**config.mk**
```make
export PLATFORM = asap7
export DESIGN_NAME = hilo_muldiv
export DESIGN_NICKNAME = d
export VERILOG_FILES = /design/src/rtl/hilo_muldiv.sv
export SDC_FILE = /design/constraint.sdc
export NUM_CORES = 1
export LEC_CHECK = 0
export BUFFER_PORTS_ARGS = -buffer_cell BUFx4_ASAP7_75t_R
export CORE_ASPECT_RATIO = 1.4
export CORE_MARGIN = 0.75
export CORE_UTILIZATION = 35
export CORNER = BC
export CTS_CLUSTER_SIZE = 30
export DETAILED_ROUTE_END_ITERATION = 7
export GPL_ROUTABILITY_DRIVEN = 0
export GPL_TIMING_DRIVEN = 0
export HOLD_SLACK_MARGIN = 3.0
export PLACE_DENSITY = 0.5
export SYNTH_ARGS = -nofsm -noshare
export SYNTH_HDL_FRONTEND = slang
export SYNTH_SLANG_ARGS = --single-unit
```
**constraint.sdc**
```tcl
# times in ps, capacitances in fF
create_clock -name clk -period 870 [get_ports clk]
set_clock_uncertainty 5 [all_clocks]
set_input_delay 217.5 -clock clk [delete_from_list [all_inputs] [get_ports clk]]
set_output_delay 217.5 -clock clk [all_outputs]
set_load 3 [all_outputs]
```
**src/rtl/hilo_muldiv.sv**
```systemverilog
// hilo_muldiv: iterative 32x32 multiply/divide unit that owns the HI/LO
// register pair. MULT/MULTU use 32 shift-add steps and DIV/DIVU use 32
// restoring-division steps. The sign correction and the HI/LO write happen
// together in one final cycle.
//
// Handshake: a request is accepted on a rising edge where start=1 and
// busy=0. While busy=1, start is ignored and nothing is queued. done pulses
// for exactly one cycle, and that is the cycle in which HI/LO first show the
// new mul/div result.
module hilo_muldiv (
  input  logic        clk,
  input  logic        rst_n,
  input  logic        start,
  input  logic [2:0]  md_op,
  input  logic [31:0] x,
  input  logic [31:0] y,
  output logic        busy,
  output logic        done,
  output logic [31:0] hi,
  output logic [31:0] lo
);

  typedef enum logic [1:0] {
    S_IDLE = 2'd0,
    S_MUL  = 2'd1,
    S_DIV  = 2'd2,
    S_FIN  = 2'd3
  } state_e;

  localparam logic [2:0] OP_MULTU = 3'd1;
  localparam logic [2:0] OP_MULT  = 3'd2;
  localparam logic [2:0] OP_DIVU  = 3'd3;
  localparam logic [2:0] OP_DIV   = 3'd4;
  localparam logic [2:0] OP_MTHI  = 3'd5;
  localparam logic [2:0] OP_MTLO  = 3'd6;

  state_e      state_q, state_d;
  logic [4:0]  cnt_q, cnt_d;
  logic [31:0] a_q, a_d;         // |multiplicand| or |dividend|
  logic [31:0] b_q, b_d;         // |multiplier| or |divisor|
  logic [63:0] acc_q, acc_d;     // product, or {remainder, quotient}
  logic        is_div_q, is_div_d;
  logic        neg_lo_q, neg_lo_d;  // negate product / quotient
  logic        neg_hi_q, neg_hi_d;  // negate remainder
  logic        dz_q, dz_d;          // divide by zero
  logic [31:0] xr_q, xr_d;          // raw dividend, becomes HI on divide by zero
  logic [31:0] hi_q, hi_d;
  logic [31:0] lo_q, lo_d;
  logic        busy_q, busy_d;
  logic        done_q, done_d;

  // Scratch values for the datapath
  logic        is_signed;
  logic [31:0] abs_x, abs_y;
  logic [32:0] sum33;
  logic [32:0] rem33;
  logic [32:0] diff33;
  logic [63:0] prod_fix;
  logic [31:0] quo_fix, rem_fix;

  // State register and datapath flops
  always_ff @(posedge clk or negedge rst_n) begin
    if (!rst_n) begin
      state_q  <= S_IDLE;
      cnt_q    <= 5'd0;
      a_q      <= 32'd0;
      b_q      <= 32'd0;
      acc_q    <= 64'd0;
      is_div_q <= 1'b0;
      neg_lo_q <= 1'b0;
      neg_hi_q <= 1'b0;
      dz_q     <= 1'b0;
      xr_q     <= 32'd0;
      hi_q     <= 32'd0;
      lo_q     <= 32'd0;
      busy_q   <= 1'b0;
      done_q   <= 1'b0;
    end else begin
      state_q  <= state_d;
      cnt_q    <= cnt_d;
      a_q      <= a_d;
      b_q      <= b_d;
      acc_q    <= acc_d;
      is_div_q <= is_div_d;
      neg_lo_q <= neg_lo_d;
      neg_hi_q <= neg_hi_d;
      dz_q     <= dz_d;
      xr_q     <= xr_d;
      hi_q     <= hi_d;
      lo_q     <= lo_d;
      busy_q   <= busy_d;
      done_q   <= done_d;
    end
  end

  // Next-state logic, iteration steps and the final HI/LO write
  always_comb begin
    state_d  = state_q;
    cnt_d    = cnt_q;
    a_d      = a_q;
    b_d      = b_q;
    acc_d    = acc_q;
    is_div_d = is_div_q;
    neg_lo_d = neg_lo_q;
    neg_hi_d = neg_hi_q;
    dz_d     = dz_q;
    xr_d     = xr_q;
    hi_d     = hi_q;
    lo_d     = lo_q;

    is_signed = (md_op == OP_MULT) || (md_op == OP_DIV);
    abs_x     = (is_signed && x[31]) ? (32'd0 - x) : x;
    abs_y     = (is_signed && y[31]) ? (32'd0 - y) : y;

    // Multiply step: add the multiplicand into the upper half when the
    // current multiplier bit is set, then shift the pair right by one.
    sum33  = {1'b0, acc_q[63:32]} + {1'b0, (acc_q[0] ? a_q : 32'd0)};
    // Restoring step: the shifted partial remainder needs 33 bits because
    // it can exceed the divisor by up to a factor of two.
    rem33  = acc_q[63:31];
    diff33 = rem33 - {1'b0, b_q};

    prod_fix = neg_lo_q ? (64'd0 - acc_q) : acc_q;
    quo_fix  = neg_lo_q ? (32'd0 - acc_q[31:0]) : acc_q[31:0];
    rem_fix  = neg_hi_q ? (32'd0 - acc_q[63:32]) : acc_q[63:32];

    unique case (state_q)
      S_IDLE: begin
        if (start) begin
          unique case (md_op)
            OP_MULTU, OP_MULT: begin
              a_d      = abs_x;
              b_d      = abs_y;
              acc_d    = {32'd0, abs_y};
              is_div_d = 1'b0;
              neg_lo_d = is_signed && (x[31] ^ y[31]);
              neg_hi_d = 1'b0;
              dz_d     = 1'b0;
              xr_d     = x;
              cnt_d    = 5'd0;
              state_d  = S_MUL;
            end
            OP_DIVU, OP_DIV: begin
              a_d      = abs_x;
              b_d      = abs_y;
              acc_d    = {32'd0, abs_x};
              is_div_d = 1'b1;
              neg_lo_d = is_signed && (x[31] ^ y[31]);
              neg_hi_d = is_signed && x[31];
              dz_d     = (y == 32'd0);
              xr_d     = x;
              cnt_d    = 5'd0;
              state_d  = S_DIV;
            end
            OP_MTHI: hi_d = x;
            OP_MTLO: lo_d = x;
            default: ;
          endcase
        end
      end
      S_MUL: begin
        acc_d = {sum33, acc_q[31:1]};
        cnt_d = cnt_q + 5'd1;
        if (cnt_q == 5'd31) state_d = S_FIN;
      end
      S_DIV: begin
        if (!diff33[32]) acc_d = {diff33[31:0], acc_q[30:0], 1'b1};
        else             acc_d = {acc_q[62:0], 1'b0};
        cnt_d = cnt_q + 5'd1;
        if (cnt_q == 5'd31) state_d = S_FIN;
      end
      S_FIN: begin
        if (!is_div_q) begin
          hi_d = prod_fix[63:32];
          lo_d = prod_fix[31:0];
        end else if (dz_q) begin
          hi_d = xr_q;
          lo_d = 32'hFFFF_FFFF;
        end else begin
          hi_d = rem_fix;
          lo_d = quo_fix;
        end
        state_d = S_IDLE;
      end
      default: state_d = S_IDLE;
    endcase

    busy_d = (state_d != S_IDLE);
    done_d = (state_q == S_FIN);
  end

  assign busy = busy_q;
  assign done = done_q;
  assign hi   = hi_q;
  assign lo   = lo_q;

endmodule

```
==> flow_metrics.tcl, run 1 <==
set metrics [dict create \
    outcome "completed" \
    rsz0062_at_grt "no" \
    max-cap-violations 0 \
    critPathKind "reg -> reg" \
    diodes 0 \
    cts_hold_buf 0 \
    p_per_area_mw_per_mm2 13100 \
    cts_buffers 15 \
    cts_setup_buffers 0 \
    first_pass_iters 5 \
    grt_usage_pct 14.8 \
    num_rows 133 \
    dieArea_mm2 0.00102 \
    syn_to_final_growth_pct 12.4 \
    setup_viol 0 \
    max-slew-margin-rel_pct 12.8 \
    layout_min_cycle_time_ps 637 \
    num-nets-final 2995 \
    timing.reg2reg.setup_slack_ps 233 \
    vias_per_cell 8.69 \
    hp-class "reg -> reg" \
    p_leak_nw 216 \
    die_x_um 27.2 \
    r2r_end "acc_q[59]" \
    synth_top_cell_by_area "DFFASRHQNx1" \
    wirelength_um 13000 \
    place_ws_ps 250 \
    layout.area.seq_um2 89.5 \
    fin_ws_ps 233 \
    arrival_ps 692 \
    clock.fmax_mhz 1570 \
    final_cell_mix "AO21x1, DFFASRHQNx1, TIEHIx1" \
    yosysTopAreaCellShare_pct 27.5 \
    multi_input_area_um2 213 \
    required_ps 925 \
    slew_violations 0 \
    htreeDepth 1 \
    ys.flop_type "DFFASRHQNx1" \
    grt_first_pass_wirelength_um 17400 \
    drive_above_1_share_pct 40.5 \
    finalSetupTns_ps 0 \
    hold_viol 0 \
    drc 0 \
    grt-ovfl-total 0 \
    worstHoldStart "lo[17]" \
    end_kind "flop" \
    cts_root_buf "BUFx8" \
    clk_path_buf_depth 3 \
    hold_depth 1 \
    wl_per_cell_um 3.97 \
    synth-seq-cells 236 \
    grt_start_max_net_pins 78 \
    clk_latency_ps 71 \
    fillers 4830 \
    r2r_cells 18 \
    drtIter0Drc 685 \
    worst_r2r_startpoint "acc_q[0]" \
    clk_pin_slew_ps 20 \
    start_kind "flop" \
    post_cts_resized 0 \
    ys_seq_area_share_pct 27.5 \
    io_buffer_count 132 \
    yosysWarnings 1 \
    die_h_um 37.5 \
    start_util_pct 35.2 \
    dpl.hpwl_um 10700 \
    synth_area_um2 325 \
    synth_cells 2536 \
    tritoncts "built" \
    pin_count 136 \
    ys_types 49 \
    fin_crit_sh_pct 73.2 \
    hold_path_end "lo[17]" \
    layout_commonest_cell "AO21x1" \
    critPathMaxFanout 10 \
    clock-sinks 236 \
    syn_avg_cell_area_um2 0.128 \
    async_flop_share_pct 100 \
    synth_area_leaders "DFFASRHQNx1, XNOR2x2, AO21x1, OA21x2, AND2x2" \
    worst_pin_slew_ps 279 \
    vdd_drop_max_mv 2.91 \
    grt_pass1_vias 24500 \
    core-area_um2 923 \
    num_vias 28400 \
    antenna_left 0 \
]
==> kinds of logic (layout without fill, tap and decap cells) <==
| kind of cell | Yosys count | in the layout | synth area share [%] |
|---|---|---|---|
| xor gates and xnor gates | 243 | 243 | 12.0 |
| buffers and inverters | 378 | 538 | 6.94 |
| other | 1 | 236 | 0.0135 |
| and+or+nand+nor | 770 | 770 | 21.8 |
| AOI/OAI and AO/OA | 874 | 874 | 30.3 |
| adders and majority gates | 34 | 34 | 1.42 |
| DFF | 236 | 236 | 27.5 |
==> metal layers <==
layer | wire, um | track usage, %
M7 | 0 | 0
M6 | 2 | 0
M5 | 602 | 4.45
M4 | 862 | 1.96
M3 | 7300 | 35.9
M2 | 4190 | 28.3
==> synthesized netlist by cell type, types with 2 or more instances <==
cell type	instances
AOI21x1	78
XNOR2x1	2
OA22x2	18
NAND3x1	5
OA211x2	76
XNOR2x2	195
OR4x1	21
AOI22x1	12
OAI21x1	50
NOR2x1	96
AO221x1	53
AND4x1	54
AND2x2	178
AO33x2	2
OA21x2	169
AND3x1	108
OAI22x1	22
BUFx2	198
OR2x2	72
BUFx6f	2
AO32x1	34
OA33x2	8
AO22x1	20
INVx1	177
AOI221x1	5
OR3x1	86
AOI211x1	15
AND5x1	17
NOR3x1	12
XOR2x2	45
NAND2x1	107
OA222x2	8
OR5x1	10
DFFASRHQNx1	236
MAJx2	32
OR3x2	2
FAx1	2
AO222x2	7
AO21x1	284
OA31x2	9
==> worst max-delay path by stage <==
stage | startpoint | end | slack (ps)
after floorplan | acc_q[0] | acc_q[59] | 358
after global placement | acc_q[0] | acc_q[59] | 252
after detailed placement | acc_q[0] | acc_q[59] | 250
after CTS | acc_q[0] | acc_q[59] | 245
after global routing | acc_q[0] | acc_q[59] | 225
final | acc_q[0] | acc_q[59] | 233
==> worst max-delay path, stage by stage (launching register included) <==
cell	delay [ps]
DFFASRHQNx1	46
BUFx2	32
BUFx2	36
BUFx2	35
BUFx2	37
BUFx2	36
BUFx2	37
NOR2x1	20
FAx1	43
AOI221x1	22
AO221x1	29
AO22x1	26
AO32x1	35
AO221x1	36
AOI21x1	18
OA222x2	31
OA21x2	20
XNOR2x2	25
AO222x2	29
==> report_power, final <==
group | total [mW] | leakage (nW) | switching (mW) | internal (mW)
clock network | 0.330 | 5.36 | 0.168 | 0.162
logic | 3.53 | 182 | 1.79 | 1.75
registers | 0.911 | 27.9 | 0.195 | 0.716
total | 4.78 | 216 | 2.15 | 2.62
==> registers in the layout, indices dropped and copies added, names as in the netlist <==
register and cells:
busy 1, state_q 2, is_div_q 1, neg_hi_q 1
hi 32, dz_q 1, a_q 32, xr_q 31
b_q 32, cnt_q 5, done 1, acc_q 64
neg_lo_q 1, lo 32
==> area by class of cell <==
type / count / area share, %
sequential: 236 / 24.5
tap: 333 / 2.66
clock inverter: 7 / 0.307
clock buffer: 18 / 1.33
multi-input combinational: 1921 / 58.2
buffer: 201 / 4.06
inverter: 177 / 2.12
tie: 236 / 2.83
timing repair buffer: 135 / 3.96
==> per-stage QoR <==
| step | cell area, um^2 | total power, mW | std cells | hold WS (ps) | util (%) |
|---|---|---|---|---|---|
| finish | 365 | 4.78 | 3264 | 33.4 | 39.6 |
| floorplan | 335 | 3.77 | 2771 | 31.9 | - |
| detailed placement | 359 | 4.40 | 3239 | 33.3 | 38.9 |
| global placement | 358 | 4.39 | 3236 | 33.3 | 38.8 |
| CTS | 365 | 4.74 | 3264 | 33.5 | 39.6 |
| global route | 365 | 4.88 | 3264 | 34.0 | 39.6 |
Power figures use the tool's default switching activity.
==> run 2, diff against run 1 <==
==> constraint.sdc (replaced) <==
# times in ps, capacitances in fF
create_clock -name clk -period 587 [get_ports clk]
set_clock_uncertainty 5 [all_clocks]
set_input_delay 146.75 -clock clk [delete_from_list [all_inputs] [get_ports clk]]
set_output_delay 146.75 -clock clk [all_outputs]
set_load 3 [all_outputs]
==> run 2 against run 1 <==
Against the previous run: cell area about the same; sequential power rose by 48%; clock power up 49%; via count rose by 0.27%; routed wire length about the same; power increased by 48%; non-clock buffer count did not move; critical path type unchanged; critical endpoint unchanged; largest cell class unchanged.
==> flow_metrics.tcl, run 2 (synthesis gave the netlist of run 1 again) <==
set metrics [dict create \
    fillers 4831 \
    critPathMaxFanout 19 \
    cp_slowest_cell "DFFASRHQNx1" \
    core-area_um2 923 \
    wirelength_um 13000 \
    antenna_left 0 \
    grt-ovfl-total 0 \
    num_rows 133 \
    wl_m3_um 7280 \
    start_util_pct 35.2 \
    hp-class "reg -> reg" \
    fin_crit_sh_pct 98.2 \
    critPathMaxStageDelay_ps 46 \
    drtIter0Drc 700 \
    io_buffer_count 132 \
    dpl.hpwl_um 10700 \
    grt_usage_pct 14.8 \
    clock-sinks 236 \
    arrival_ps 632 \
    rsz0062_at_grt "no" \
    p_sw_share_pct 45.1 \
    max-slew-margin-rel_pct 26.3 \
    diodes 0 \
    required_ps 643 \
    r2r_end "acc_q[59]" \
    power.switching_mw 3.19 \
    end_kind "flop" \
    clock.fmax_mhz 1740 \
    design_area_um2 365 \
    grt_start_max_net_pins 78 \
    drive_above_1_share_pct 40.5 \
    crit_end "acc_q[59]" \
    crit_cells 18 \
    vias_per_cell 8.71 \
    cts_hold_buf 0 \
    p_per_area_mw_per_mm2 19400 \
    die_h_um 37.5 \
    worst_r2r_startpoint "acc_q[0]" \
    total_power_mw 7.09 \
    grt_first_pass_wirelength_um 17400 \
    cts_root_buf "BUFx8" \
    clkPwrFrac_pct 6.9 \
    critPathKind "reg -> reg" \
    placed_area_um2 359 \
    num_vias 28400 \
    layout_commonest_cell "AO21x1" \
    num-nets-final 2995 \
    htreeDepth 1 \
    clk_latency_ps 70 \
    first_pass_iters 4 \
    r2r_cells 18 \
    cts_buffers 15 \
    detailroute.wirelength.m4_um 843 \
    p_int_mw 3.89 \
    die_x_um 27.2 \
    wl_m2_um 4230 \
    final_cell_mix "AO21x1, DFFASRHQNx1, TIEHIx1" \
    drc 0 \
    syn_to_final_growth_pct 12.5 \
    vdd_drop_max_mv 4.33 \
    timing.reg2reg.setup_slack_ps 11 \
    max-cap-violations 0 \
    largest_reg_flops 64 \
    slew_violations 0 \
    crit_buf_inv 6 \
    crit_family "compound AO/OA/AOI/OAI gates" \
    setup_viol 0 \
    top_layer_used "M5" \
    clk_pin_slew_ps 20 \
    utilization_pct 39.6 \
    grt_pass1_vias 24500 \
    pin_count 136 \
    p_leak_nw 216 \
    tritoncts "built" \
    dieArea_mm2 0.00102 \
    sequentialPowerShare_pct 19.1 \
    path_cells "BUFx2 -> BUFx2 -> BUFx2 -> BUFx4f -> BUFx3 -> NOR2x1 -> FAx1 -> BUFx3 -> AOI221x1 -> AO221x1 -> AO22x1 -> AO32x1 -> AO221x1 -> AOI21x1 -> OA222x2 -> OA21x2 -> XNOR2x2 -> AO222x2" \
    regMostFlops "acc_q" \
    crit_top_cell "BUFx2" \
    worst_pin_slew_ps 236 \
    start_kind "flop" \
    crit_path_start "acc_q[0]" \
    p_comb_share_pct 74.0 \
    hold_viol 0 \
    clk_path_buf_depth 3 \
    layout_min_cycle_time_ps 576 \
    wl_per_cell_um 3.97 \
    outcome "completed" \
]
==> run 2: cell types whose count changed in the layout (fill, tap and decap cells not counted) <==
| cell | change |
|---|---|
| BUFx2 | -3 |
| BUFx3 | +2 |
| BUFx4f | +1 |
==> run 2: worst min path at each step <==
stage / endpoint / start / cells after the start / slack (ps)
2_1_floorplan: lo[13] / lo[13] / 1 / 32
3_5_place_dp: lo[9] / lo[9] / 1 / 33
3_3_place_gp: lo[23] / lo[23] / 1 / 33
6_report: lo[17] / lo[17] / 1 / 33
4_1_cts: lo[9] / lo[9] / 1 / 33
5_1_grt: lo[30] / lo[30] / 1 / 34
==> run 2: cell type report <==
cell class | count | area, um^2 | share of cell area, %
multi-input combinational | 1921 | 213 | 58.2
sequential | 236 | 89.5 | 24.5
buffer | 200 | 14.8 | 4.05
timing repair buffer | 136 | 14.5 | 3.98
tie | 236 | 10.3 | 2.83
tap | 333 | 9.71 | 2.66
inverter | 177 | 7.74 | 2.12
clock buffer | 18 | 4.86 | 1.33
clock inverter | 7 | 1.12 | 0.307
==> run 2: power by group through the flow <==
| stage | clock network, mW | logic [mW] | registers [mW] |
|---|---|---|---|
| 6_report | 0.491 | 5.24 | 1.35 |
| 3_3_place_gp | 0 | 5.14 | 1.36 |
| 4_1_cts | 0.494 | 5.18 | 1.35 |
| 3_5_place_dp | 0 | 5.16 | 1.36 |
| 5_1_grt | 0.511 | 5.36 | 1.37 |
| 2_1_floorplan | 0 | 4.28 | 1.30 |
==> run 2: timing repair <==
action                                  CTS  global route
endpoints found under the setup margin    6             1
resized for setup                         1             2
pin swaps                                 1             0
setup buffers                             1             0
==> run 2: through the flow <==
stage               hold WS (ps)  std cells  setup TNS [ps]  setup slack (ps)
floorplan                   31.9       2771               0              74.7
global placement            33.3       3236           -71.0             -31.1
detailed placement          33.3       3239           -80.5             -32.8
CTS                         33.5       3264               0              6.32
global route                34.0       3264               0              3.26
finish                      33.4       3264               0              10.8
==> run 2: per-layer routing <==
metal | GRT usage, % | vias up
M1 | - | 9554
M2 | 28.3 | 16600
M3 | 35.8 | 1934
M4 | 1.95 | 305
M5 | 4.45 | 0
M6 | 0 | 0
M7 | 0 | -
==> run 2: worst register-to-register path, stage by stage (launching register included) <==
cell         delay (ps)
DFFASRHQNx1          46
BUFx2                32
BUFx2                37
BUFx2                42
BUFx4f               40
BUFx3                31
NOR2x1               26
FAx1                 18
BUFx3                22
AOI221x1             15
AO221x1              28
AO22x1               26
AO32x1               35
AO221x1              36
AOI21x1              20
OA222x2              32
OA21x2               20
XNOR2x2              26
AO222x2              30
==> run 3, diff against run 2 <==
--- a/config.mk
+++ b/config.mk
@@ -6,16 +6,16 @@
 export NUM_CORES = 1
 export LEC_CHECK = 0
 export BUFFER_PORTS_ARGS = -buffer_cell BUFx4_ASAP7_75t_R
-export CORE_ASPECT_RATIO = 1.4
+export CORE_ASPECT_RATIO = 0.5
 export CORE_MARGIN = 0.75
-export CORE_UTILIZATION = 35
+export CORE_UTILIZATION = 45
 export CORNER = BC
 export CTS_CLUSTER_SIZE = 30
 export DETAILED_ROUTE_END_ITERATION = 7
 export GPL_ROUTABILITY_DRIVEN = 0
 export GPL_TIMING_DRIVEN = 0
 export HOLD_SLACK_MARGIN = 3.0
-export PLACE_DENSITY = 0.5
+export PLACE_DENSITY = 0.61
 export SYNTH_ARGS = -nofsm -noshare
 export SYNTH_HDL_FRONTEND = slang
 export SYNTH_SLANG_ARGS = --single-unit
==> run 3 against run 2 <==
Against the previous run: register-to-register slack lost 4 ps; critical endpoint unchanged; via count grew 1.7%; critical path depth is the same; maximum frequency shrank 0.64%; cell count down 4.8%; core utilization grew 11 points; first-iteration DRC count is 42% higher; routed wire length shrank 9.0%.
==> flow_metrics.tcl, run 3 (synthesis gave the netlist of run 1 again) <==
set metrics [dict create \
    outcome "completed" \
    syn_to_final_growth_pct 10.9 \
    dpl.hpwl_um 9430 \
    finalSetupTns_ps 0 \
    r2r_cells 18 \
    start_kind "flop" \
    grt_first_pass_wirelength_um 16100 \
    vias_per_cell 9.31 \
    largest_reg_flops 64 \
    clock.fmax_mhz 1720 \
    required_ps 642 \
    layout_commonest_cell "AO21x1" \
    grt_usage_pct 17.0 \
    cts_buffers 14 \
    arrival_ps 635 \
    start_util_pct 45.3 \
    htreeDepth 1 \
    grt_pass1_vias 23500 \
    clock-sinks 236 \
    slew_violations 0 \
    io_buffer_count 132 \
    core-area_um2 717 \
    die_x_um 39.5 \
    grt-ovfl-total 0 \
    max-slew-margin-rel_pct 33.8 \
    fin_crit_sh_pct 98.8 \
    die_h_um 20.5 \
    final_cell_mix "AO21x1, DFFASRHQNx1, TIEHIx1" \
    grt_start_max_net_pins 82 \
    fillers 3975 \
    num-nets-final 2994 \
    antenna_left 0 \
    layout_min_cycle_time_ps 580 \
    end_kind "flop" \
    clk_latency_ps 68 \
    p_per_area_mw_per_mm2 19600 \
    rsz0062_at_grt "no" \
    placed_area_um2 355 \
    critPathKind "reg -> reg" \
    hold_viol 0 \
    wirelength_um 11800 \
    regMostFlops "acc_q" \
    cts_root_buf "BUFx8" \
    hp-class "reg -> reg" \
    num_vias 28900 \
    first_pass_iters 4 \
    critPathMaxFanout 19 \
    crit_path_start "acc_q[0]" \
    cts_hold_buf 0 \
    vdd_drop_max_mv 6.27 \
    drc 0 \
    setup_viol 0 \
    pin_count 136 \
    drive_above_1_share_pct 40.5 \
    worst_pin_slew_ps 212 \
    diodes 0 \
    hold_depth 1 \
    design_area_um2 360 \
    dieArea_um2 809 \
    max-cap-violations 0 \
    clk_pin_slew_ps 16 \
    num_rows 70 \
    wl_per_cell_um 3.80 \
    drtIter0Drc 995 \
    clk_path_buf_depth 3 \
    worstHoldStart "lo[13]" \
    p_leak_nw 216 \
    tritoncts "built" \
    worst_r2r_startpoint "acc_q[0]" \
]
## run 3: path summary, 6_finish.rpt
check | to | slack [ps]
hold reg to reg | lo[13] | 33
setup / recovery | acc_q[59] | 7
hold / removal | lo[13] | 33
min in group asynchronous | lo[10] | 74
max in group asynchronous | b_q[21] | 342
setup reg to reg | acc_q[59] | 7
## run 3: repair_timing
| item | 4_1_cts | 5_1_grt |
|---|---|---|
| endpoints found under the setup margin | 2 | 0 |
| setup buffers | 1 | 0 |
| gates resized for setup | 1 | 0 |
## run 3: per-layer routing
| layer | vias to the layer above | track usage (%) | routed length (um) |
|---|---|---|---|
| M2 | 16300 | 42.4 | 4340 |
| M5 | 8 | 1.63 | 205 |
| M4 | 244 | 8.28 | 2190 |
| M6 | 0 | 0 | 20 |
| M1 | 9553 | - | - |
| M7 | - | 0 | 0 |
| M3 | 2783 | 30.8 | 5040 |
## run 3: where the power goes
group / internal (mW) / leakage, nW / switching (mW) / total (mW)
Combinational: 2.59 / 182 / 2.63 / 5.22
Clock: 0.228 / 5.13 / 0.246 / 0.473
Sequential: 1.06 / 27.9 / 0.293 / 1.35
## run 3: critical path, stage by stage, from the launching register on
cell and delay, ps:
DFFASRHQNx1 43, BUFx2 45, BUFx2 38, BUFx2 35, BUFx2 36, BUFx3 31, NOR2x1 19, FAx1 18
BUFx3 22, AOI221x1 14, AO221x1 30, AO22x1 25, AO32x1 34, AO221x1 33, AOI21x1 14, OA222x2 30
OA21x2 19, XNOR2x2 26, AO222x2 29
## run 3: cell type report
cell class                      count  area, um^2  area share, %
Tie cell                          236        10.3           2.87
Clock inverter                      8       0.991          0.275
Timing Repair Buffer              136        14.5           4.04
Buffer                            200        14.8           4.10
Tap cell                          176        5.13           1.42
Inverter                          177        7.74           2.15
Sequential cell                   236        89.5           24.8
Clock buffer                       16        4.55           1.26
Multi-Input combinational cell   1921         213           59.1
## run 3: per-stage QoR
step | total power [mW] | util [%] | setup WS, ps | cells | hold WS [ps]
after floorplan | 5.59 | - | 74.7 | 2771 | 31.9
after global placement | 6.47 | 49.3 | -14.6 | 3079 | 33.4
after detailed placement | 6.48 | 49.4 | -13.9 | 3082 | 33.4
after CTS | 6.95 | 50.2 | 21.5 | 3106 | 33.5
after global routing | 7.20 | 50.2 | 0.464 | 3106 | 34.1
final | 7.05 | 50.2 | 7.05 | 3106 | 33.0
